==> src/rtl/con_window.sv <==
// Purpose: 7x7 sliding-window generator feeding the convolution MAC; optional CON_WIN_SOF_EN adds a start-of-frame input.
// Latency: one cycle from an accepted pixel to the updated ima/enable/last.
// Backpressure: none; every pixel_valid beat is accepted, and idle beats freeze all state.
module con_window #(
    parameter int IMA = 8,
    parameter int K   = 7,
    parameter int COL = 28,
    parameter int ROW = 28
) (
    input  logic                 clk,
    input  logic                 rst_n,
    input  logic [IMA-1:0]       pix,
    input  logic                 pix_valid,
`ifdef CON_WIN_SOF_EN
    input  logic                 sof,
`endif
    output logic [IMA*K*K-1:0]   ima,
    output logic                 enable,
    output logic                 last
);

    localparam int CW = (COL > 1) ? $clog2(COL) : 1;
    localparam int RW = (ROW > 1) ? $clog2(ROW) : 1;
    localparam logic [CW-1:0] COL_MAX = CW'(COL - 1);
    localparam logic [RW-1:0] ROW_MAX = RW'(ROW - 1);
    localparam logic [CW-1:0] COL_MIN = CW'(K - 1);
    localparam logic [RW-1:0] ROW_MIN = RW'(K - 1);

    logic [CW-1:0]  col_q, col_d, col_eff;
    logic [RW-1:0]  row_q, row_d, row_eff;
    logic [IMA-1:0] lb_q  [K-1][COL];
    logic [IMA-1:0] lb_rd [K-1];
    logic [IMA-1:0] win_q [K][K];
    logic [IMA-1:0] win_d [K][K];
    logic           en_q, en_d;
    logic           last_q, last_d;
    logic           sof_acc;

`ifdef CON_WIN_SOF_EN
    assign sof_acc = pix_valid & sof;
`else
    assign sof_acc = 1'b0;
`endif

    // A start-of-frame beat is processed exactly as pixel (0,0).
    assign col_eff = sof_acc ? '0 : col_q;
    assign row_eff = sof_acc ? '0 : row_q;

    always_comb begin
        for (int j = 0; j < K - 1; j++) begin
            lb_rd[j] = lb_q[j][col_eff];
        end
    end

    always_comb begin
        col_d  = col_q;
        row_d  = row_q;
        win_d  = win_q;
        en_d   = 1'b0;
        last_d = 1'b0;
        if (pix_valid) begin
            if (col_eff == COL_MAX) begin
                col_d = '0;
                row_d = (row_eff == ROW_MAX) ? '0 : row_eff + RW'(1);
            end else begin
                col_d = col_eff + CW'(1);
                row_d = row_eff;
            end
            for (int r = 0; r < K; r++) begin
                for (int c = 0; c < K - 1; c++) begin
                    win_d[r][c] = win_q[r][c+1];
                end
            end
            for (int r = 0; r < K - 1; r++) begin
                win_d[r][K-1] = lb_rd[r];
            end
            win_d[K-1][K-1] = pix;
            // Left columns of a low col_cnt belong to the previous row, so mask them.
            en_d   = (row_eff >= ROW_MIN) && (col_eff >= COL_MIN);
            last_d = (row_eff == ROW_MAX) && (col_eff == COL_MAX);
        end
    end

    always_ff @(posedge clk or negedge rst_n) begin
        if (!rst_n) begin
            col_q  <= '0;
            row_q  <= '0;
            en_q   <= 1'b0;
            last_q <= 1'b0;
            for (int r = 0; r < K; r++) begin
                for (int c = 0; c < K; c++) begin
                    win_q[r][c] <= '0;
                end
            end
        end else begin
            col_q  <= col_d;
            row_q  <= row_d;
            en_q   <= en_d;
            last_q <= last_d;
            win_q  <= win_d;
        end
    end

    // Row buffers carry no reset: stale contents are never exposed past the validity mask.
    always_ff @(posedge clk) begin
        if (pix_valid) begin
            for (int j = 0; j < K - 2; j++) begin
                lb_q[j][col_eff] <= lb_rd[j+1];
            end
            lb_q[K-2][col_eff] <= pix;
        end
    end

    always_comb begin
        for (int r = 0; r < K; r++) begin
            for (int c = 0; c < K; c++) begin
                ima[(r*K+c)*IMA +: IMA] = win_q[r][c];
            end
        end
    end

    assign enable = en_q;
    assign last   = last_q;

endmodule

==> config.mk <==
export PLATFORM = ihp-sg13g2
export DESIGN_NAME = con_window
export DESIGN_NICKNAME = d
export VERILOG_FILES = /design/src/rtl/con_window.sv
export SDC_FILE = /design/constraint.sdc
export NUM_CORES = 1
export LEC_CHECK = 0
export BUFFER_PORTS_ARGS = -buffer_cell sg13g2_buf_2
export CAP_MARGIN = 5
export CELL_PAD_IN_SITES_DETAIL_PLACEMENT = 0
export CELL_PAD_IN_SITES_GLOBAL_PLACEMENT = 2
export CORE_MARGIN = 20
export CORE_UTILIZATION = 45
export DETAILED_ROUTE_END_ITERATION = 8
export GPL_ROUTABILITY_DRIVEN = 0
export PLACE_DENSITY_LB_ADDON = 0.1
export RECOVER_POWER = 25
export SETUP_SLACK_MARGIN = 0.15
export SLEW_MARGIN = 20
export SYNTH_ARGS = -nofsm -noshare
export SYNTH_HDL_FRONTEND = slang
export SYNTH_SLANG_ARGS = --single-unit
==> constraint.sdc <==
create_clock -name clk -period 1.9 [get_ports clk]
set_clock_uncertainty 0.15 [all_clocks]
set_input_delay 0.475 -clock clk [delete_from_list [all_inputs] [get_ports clk]]
set_output_delay 0.475 -clock clk [all_outputs]
set_load 0.02 [all_outputs]
==> tab_implementation.tex, run 1 <==
\begin{tabular}{lr}
\hline
Metric & Value \\
\hline
\multicolumn{2}{l}{\textbf{Placed design}} \\
Hpwl dp & $\sim$280000 um \\
Inst Count DP & 9206 \\
Port Buffer Count & between 400 and 500 \\
Placed cell area & approximately 170000 um\^{}2 \\
\multicolumn{2}{l}{\textbf{Synth}} \\
Mean post-synth cell area & 22.0 um\^{}2 \\
Post-synthesis instance area & $\sim$150000 um\^{}2 \\
Predominant post-synthesis flop cell & dfrbpq\_1 \\
Library cells used by synthesis & 37 \\
Yosys warns & 1 \\
Register area share after synthesis & 0.580 \\
Post-Synthesis Cells & 6702 \\
Post-synthesis register bit count & 1748 \\
\multicolumn{2}{l}{\textbf{Clocking}} \\
Clock-pin slew on the worst setup and hold paths & 0.03 ns \\
Clock latency on the worst-skew pair & 0.46 ns \\
Clock tree from TritonCTS & built \\
Clk root buf & buf\_16 \\
Buffers from clock root to sink, at most & 4 \\
TritonCTS Sinks & 1748 \\
H-Tree Depth & 5 \\
TritonCTS buffer count & 268 \\
\multicolumn{2}{l}{\textbf{Cells and area}} \\
Utilization after layout & 0.587 \\
Fin cells & 9642 \\
Area of all placed cells without fillers & 191000 um\^{}2 \\
Area occupied by registers & 85600 um\^{}2 \\
Number of nets in the layout & approximately 9600 \\
Share of post-route cells with drive strength above 1 & 0.221 \\
Layout filler cell count & 16099 \\
Total area of multi-input combinational cells & 51100 um\^{}2 \\
Area Growth Syn to Fin & 29.1\% \\
\multicolumn{2}{l}{\textbf{Floorplan}} \\
Die height & between 600 and 700 um \\
Number of standard-cell rows in the floorplan & 150 \\
Die area & approximately 380000 um\^{}2 \\
Core area & 324000 um\^{}2 \\
Initial core utilization & 0.455 \\
Number of top-level design ports & between 400 and 500 \\
Tapcells & 0 \\
Die Wd & around 610 um \\
\multicolumn{2}{l}{\textbf{Run}} \\
Max-cap check violation count & 0 \\
\multicolumn{2}{l}{\textbf{Pwr}} \\
Leakage power & between 10000 and 15000 nW \\
Design Power & 181 mW \\
P per Cell Area & between 900 and 1000 nW/um\^{}2 \\
Maximum vdd ir drop & 0.0332 V \\
\multicolumn{2}{l}{\textbf{Global route}} \\
Global-route wire length before repair & about 500000 um \\
Initial antenna violation count & 4 \\
Vias in the first global route & 59674 \\
GR Overflow Total & 0 \\
Total routing resource utilization after global routing & 0.120 \\
Pin count of the biggest net entering global routing & 17 \\
\multicolumn{2}{l}{\textbf{Status}} \\
Failing checks & fanout limit, setup timing \\
Result of the run & finished, violations left \\
\multicolumn{2}{l}{\textbf{Route}} \\
Final wirelength & between 300000 and 400000 um \\
1st-iter DRT viols & 2739 \\
DR DRC count & 0 \\
Metal4 wirelength from detailed routing & about 6400 um \\
Total vias in the final route & 57304 \\
Drt pass-1 iters & 5 \\
Metal3 WL post-DR & about 170000 um \\
Via/cell ratio & 5.94 \\
Average wire length per cell after detail routing & 37.4 um \\
Number of antenna-violating nets in the routed design & 0 \\
Routed length on Metal2 & approximately 180000 um \\
\multicolumn{2}{l}{\textbf{STA}} \\
Worst-Margin Slew & 0.467 ns \\
Time the final worst path needs with I/O delays and setup & 2.04 ns \\
Number of pins with negative max-slew slack in the final report & 0 \\
Worst slew margin relative to its limit & 0.814 \\
Worst hold margin & roughly 0.13 ns \\
Fraction of the cycle the final worst path needs & 1.07 \\
Post-route worst setup slack & -0.136 ns \\
Total of endpoints with negative setup slack in the final report & 486 \\
Count of final hold-check violations & 0 \\
Unrepaired setup endpoints after global routing & yes \\
Highest achievable clock rate & 0.491 GHz \\
Max-fanout violation count & 1 \\
\multicolumn{2}{l}{\textbf{Critical path}} \\
Internal reg-to-reg setup slack & -0.14 ns \\
Maximum net fanout on the critical path & 7 \\
Kind of capture point of the worst setup path & register \\
Critical path launch point type & register \\
Arrival time of the worst setup path & 2.23 ns \\
Data required time at the worst endpoint & 2.09 ns \\
Crit Path Class & register to register \\
\multicolumn{2}{l}{\textbf{Worst hold path}} \\
Path class of the lowest-slack min-delay path & register to register \\
\hline
\end{tabular}
logic make-up after synthesis:
family	count (synthesis)	share of synthesized area
XOR/XNOR	5	0.000492
flip-flops	1748	0.580
multiplexers	1112	0.154
other	1	0.0000492
AO/OA/AOI/OAI	1286	0.0874
AND/OR/NAND/NOR	1819	0.0999
buffers and inverters	731	0.0785
final cells by class:
| cell class | instances | share of cell area |
|---|---|---|
| Multi-Input combinational cell | 4222 | 0.268 |
| Sequential cell | 1748 | 0.449 |
| Inverter | 22 | 0.000628 |
| Tie cell | 1344 | 0.0512 |
| Timing Repair Buffer | 2030 | 0.165 |
| Antenna cell | 2 | 0.0000571 |
| Clock buffer | 273 | 0.0650 |
| Clock inverter | 1 | 0.0000571 |
sequential cells by signal, indices dropped and copies added, names as in the netlist:
name    count
col_q       5
lb_q     1344
last        1
ima       392
row_q       5
enable      1
synth_stat cells (all sizes together) (2+ instances only):
| cell type | count | share of area |
|---|---|---|
| a221oi | 9 | 0.00088 |
| dfrbpq | 1748 | 0.58 |
| o21ai | 483 | 0.030 |
| or2 | 7 | 0.00043 |
| inv | 22 | 0.00081 |
| a21oi | 712 | 0.051 |
| and2 | 36 | 0.0022 |
| a21o | 4 | 0.00034 |
| nor3 | 6 | 0.00037 |
| nand2 | 514 | 0.025 |
| buf | 709 | 0.078 |
| nand3 | 226 | 0.014 |
| nand2b | 22 | 0.0014 |
| xnor2 | 3 | 0.00029 |
| nand3b | 2 | 0.00017 |
| and3 | 3 | 0.00026 |
| nand4 | 59 | 0.0044 |
| a22oi | 78 | 0.0057 |
| mux4 | 125 | 0.032 |
| mux2 | 987 | 0.12 |
| and4 | 20 | 0.0020 |
| nor2 | 840 | 0.041 |
| xor2 | 2 | 0.00020 |
| nor4 | 56 | 0.0063 |
| nor2b | 27 | 0.0017 |
placed cells by master, fill, tap and decap left out, types with 20 or more instances in the layout:
cell type / Yosys / final
nand2_1: 512 / 508
inv_1: 22 / 22
mux4_1: 125 / 125
buf_1: 79 / 536
buf_4: 258 / 187
mux2_1: 987 / 983
and2_1: 36 / 31
dfrbpq_1: 1748 / 1745
buf_8: 188 / 456
a22oi_1: 78 / 78
nor4_2: 29 / 41
nand3_1: 226 / 226
a21oi_1: 521 / 433
nor2_2: 6 / 20
o21ai_1: 483 / 483
nand4_1: 59 / 59
tiehi: 1 / 1344
buf_16: 29 / 449
nor2_1: 834 / 820
a21oi_2: 191 / 279
nand2b_1: 20 / 20
buf_2: 155 / 669
report_power, final:
group	switching, mW	internal, mW	total (mW)
Sequential	6.24	72.0	78.3
Combinational	32.3	38.8	71.1
Clock	11.2	20.9	32.1
Total	49.7	132	181
worst paths after layout:
check	startpoint	end	depth (start not counted)
setup / recovery	col_q[0]	lb_q[3][110]	16
hold / removal	lb_q[3][3]	lb_q[3][3]	2
setup reg to reg	col_q[0]	lb_q[3][110]	16
hold reg to reg	lb_q[3][3]	lb_q[3][3]	2
max in group asynchronous	rst_n	ima[350]	5
min in group asynchronous	rst_n	ima[85]	1
worst max-delay path: stages, from the launching register on:
cell,delay [ns]
dfrbpq_2,0.20
buf_16,0.09
buf_16,0.08
buf_16,0.07
buf_16,0.07
buf_2,0.09
buf_16,0.08
buf_16,0.06
buf_16,0.06
buf_1,0.07
mux2_1,0.17
nand3_1,0.06
nand4_1,0.12
nor4_2,0.20
buf_4,0.18
buf_8,0.09
o21ai_1,0.06
layer usage:
metal / global-route usage / share of wire / up-vias
Metal5: 0 / 0.00067 / -
Metal4: 0.00115 / 0.018 / 10
Metal3: 0.212 / 0.48 / 745
Metal2: 0.274 / 0.50 / 27096
Metal1: - / - / 29453
what timing repair did:
| action | CTS | global route |
|---|---|---|
| endpoints found under the hold margin | 23 | 0 |
| resized for setup | 413 | 139 |
| setup endpoints to repair | 1384 | 1375 |
| setup buffers | 110 | 44 |
| hold buffers | 6 | 0 |
| pin swaps | 155 | 81 |
through the flow:
step	setup slack, ns	setup TNS (ns)
global route	-0.272	-150.51
global placement	-0.352	-150.91
detailed placement	-0.495	-182.77
floorplan	0.295	0
finish	-0.136	-20.16
CTS	-0.203	-45.55
No activity file was read; power rests on OpenSTA's default activity.
==> inputs of run 2 (changes only) <==
--- a/config.mk
+++ b/config.mk
@@ -9,6 +9,7 @@
 export CAP_MARGIN = 5
 export CELL_PAD_IN_SITES_DETAIL_PLACEMENT = 0
 export CELL_PAD_IN_SITES_GLOBAL_PLACEMENT = 2
+export CORE_ASPECT_RATIO = 1.5
 export CORE_MARGIN = 20
 export CORE_UTILIZATION = 45
 export DETAILED_ROUTE_END_ITERATION = 8
==> tab_implementation.tex, run 2 (synthesized netlist as in run 1, its figures left out) <==
\begin{tabular}{lr}
\hline
Metric & Value \\
\hline
\multicolumn{2}{l}{\textbf{Critical path}} \\
Cell Chain, Critical Path & buf\_16 > buf\_1 > buf\_16 > buf\_16 > buf\_16 > buf\_16 > mux2\_1 > nand3\_1 > nand4\_1 > nor4\_2 > buf\_8 > buf\_1 > buf\_1 > a21oi\_1 \\
Crit Path Class & register to register \\
Critical path launch point type & register \\
Crit-path most repeated cell & buf\_16 \\
Arrival time of the worst setup path & 2.27 ns \\
Maximum net fanout on the critical path & 8 \\
Data required time at the worst endpoint & 2.09 ns \\
Slowest cell on crit path & nor4\_2 \\
Kind of capture point of the worst setup path & register \\
Max stage delay on crit path & approximately 0.21 ns \\
\multicolumn{2}{l}{\textbf{Floorplan}} \\
Tapcells & 0 \\
Die height & 742 um \\
Die area & 376000 um\^{}2 \\
Initial core utilization & 0.454 \\
Core area & 325000 um\^{}2 \\
Die Wd & between 500 and 600 um \\
Number of standard-cell rows in the floorplan & 184 \\
Number of top-level design ports & between 400 and 500 \\
\multicolumn{2}{l}{\textbf{Pwr}} \\
Leakage power & roughly 10000 nW \\
P per Cell Area & 940 nW/um\^{}2 \\
Maximum vdd ir drop & 0.0381 V \\
\multicolumn{2}{l}{\textbf{Route}} \\
DR DRC count & 0 \\
Total vias in the final route & between 50000 and 60000 \\
Number of antenna-violating nets in the routed design & 0 \\
Drt pass-1 iters & 5 \\
Final wirelength & 365000 um \\
1st-iter DRT viols & 2837 \\
Average wire length per cell after detail routing & 37.9 um \\
Via/cell ratio & around 6.0 \\
\multicolumn{2}{l}{\textbf{STA}} \\
Unrepaired setup endpoints after global routing & yes \\
Worst-Margin Slew & 0.385 ns \\
Setup TNS Final & -49.29 ns \\
Number of pins with negative max-slew slack in the final report & 0 \\
Fraction of the cycle the final worst path needs & 1.10 \\
Count of final hold-check violations & 0 \\
Highest achievable clock rate & 0.479 GHz \\
Post-route worst setup slack & -0.188 ns \\
Total of endpoints with negative setup slack in the final report & 814 \\
Worst hold margin & around 0.13 ns \\
Max-fanout violation count & 1 \\
Time the final worst path needs with I/O delays and setup & 2.09 ns \\
Worst slew margin relative to its limit & 0.846 \\
\multicolumn{2}{l}{\textbf{Placed design}} \\
Hpwl dp & 281000 um \\
Port Buffer Count & roughly 400 \\
Placed cell area & 170000 um\^{}2 \\
\multicolumn{2}{l}{\textbf{Status}} \\
Failing checks & fanout limit, setup timing \\
Result of the run & finished, violations left \\
\multicolumn{2}{l}{\textbf{Cells and area}} \\
Flip-flop count of the largest register after layout & between 1000 and 1500 \\
Utilization after layout & 0.587 \\
Share of post-route cells with drive strength above 1 & 0.221 \\
Top register by number of flip-flops & lb\_q \\
Area of all placed cells without fillers & roughly 190000 um\^{}2 \\
Number of nets in the layout & roughly 9600 \\
Most common library cell in the layout ignoring fill and taps & dfrbpq\_1 \\
Area Growth Syn to Fin & 29.3\% \\
Commonest cells after routing, fill and taps aside & 1744 x dfrbpq\_1, 1344 x tiehi, 986 x mux2\_1 \\
\multicolumn{2}{l}{\textbf{Clocking}} \\
TritonCTS buffer count & between 200 and 300 \\
Clock latency on the worst-skew pair & 0.46 ns \\
Clk root buf & buf\_16 \\
Clock-pin slew on the worst setup and hold paths & 0.02 ns \\
Clock tree from TritonCTS & built \\
H-Tree Depth & 5 \\
Buffers from clock root to sink, at most & 4 \\
TritonCTS Sinks & 1748 \\
\multicolumn{2}{l}{\textbf{Global route}} \\
Vias in the first global route & 59977 \\
Total routing resource utilization after global routing & 0.122 \\
Global-route wire length before repair & 514000 um \\
Initial antenna violation count & 1 \\
Pin count of the biggest net entering global routing & 17 \\
GR Overflow Total & 0 \\
\multicolumn{2}{l}{\textbf{Run}} \\
Max-cap check violation count & 0 \\
\multicolumn{2}{l}{\textbf{Worst hold path}} \\
Path class of the lowest-slack min-delay path & register to register \\
\hline
\end{tabular}
## run 2: cell count changes in the layout (fill, tap and decap cells not counted), sizes merged
cell         change
antennanp        +1
buf             -22
dlygate4sd3      -4
dlygate4sd2      +1
## run 2: path summary, 6_finish.rpt
check	start	end	slack (ns)	cells past startpoint
max in group asynchronous	rst_n	ima[28]	0.29	5
worst min-delay path	lb_q[2][10]	lb_q[2][10]	0.13	2
worst min register to register	lb_q[2][10]	lb_q[2][10]	0.13	2
min in group asynchronous	rst_n	ima[282]	0.38	2
worst max-delay path	col_q[0]	ima[332]	-0.19	14
worst max register to register	col_q[0]	ima[332]	-0.19	14
## run 2: routing by layer
metal	global-route usage	vias to the layer above	routed length (um)
Metal2	0.304	27482	196000
Metal3	0.192	938	159000
Metal4	0.00271	13	9710
Metal5	0	-	108
Metal1	-	29395	-
## run 2: what timing repair did
action | CTS | global route
endpoints found under the setup margin | 1399 | 1386
gates resized for setup | 605 | 165
pin swaps | 132 | 66
hold buffers | 2 | 0
setup buffers | 130 | 39
endpoints found under the hold margin | 5 | 0
## run 2: metrics by stage
step                      std cells  power [mW]  setup WS (ns)
after floorplan                8045         113          0.295
after global placement         9165         135         -0.561
after detailed placement       9170         136         -0.570
after CTS                      9576         177         -0.170
after global routing           9615         187         -0.270
final                          9618         179         -0.188
## run 2: critical path, delay by kind of cell, from the launching register on
family | cells | cell delay, ns
compound gates | 1 | 0.05
buf+inv | 9 | 0.94
flops | 1 | 0.20
mux | 1 | 0.18
simple gates | 3 | 0.45
## run 2: report_power, final
group          switching (mW)  internal [mW]
Sequential               6.15           72.0
Clock                    11.2           20.9
Combinational            31.9           37.2
## run 2: layout make-up
cell class	instances	area, um^2
diodes	3	16.3
clock buffers	273	12400
clock inverters	1	10.9
fillers	16270	134000
inverters	22	120
multi-input cells	4222	51200
flip-flops and latches	1748	85600
tie cells	1344	9750
repair buffers	2005	31700
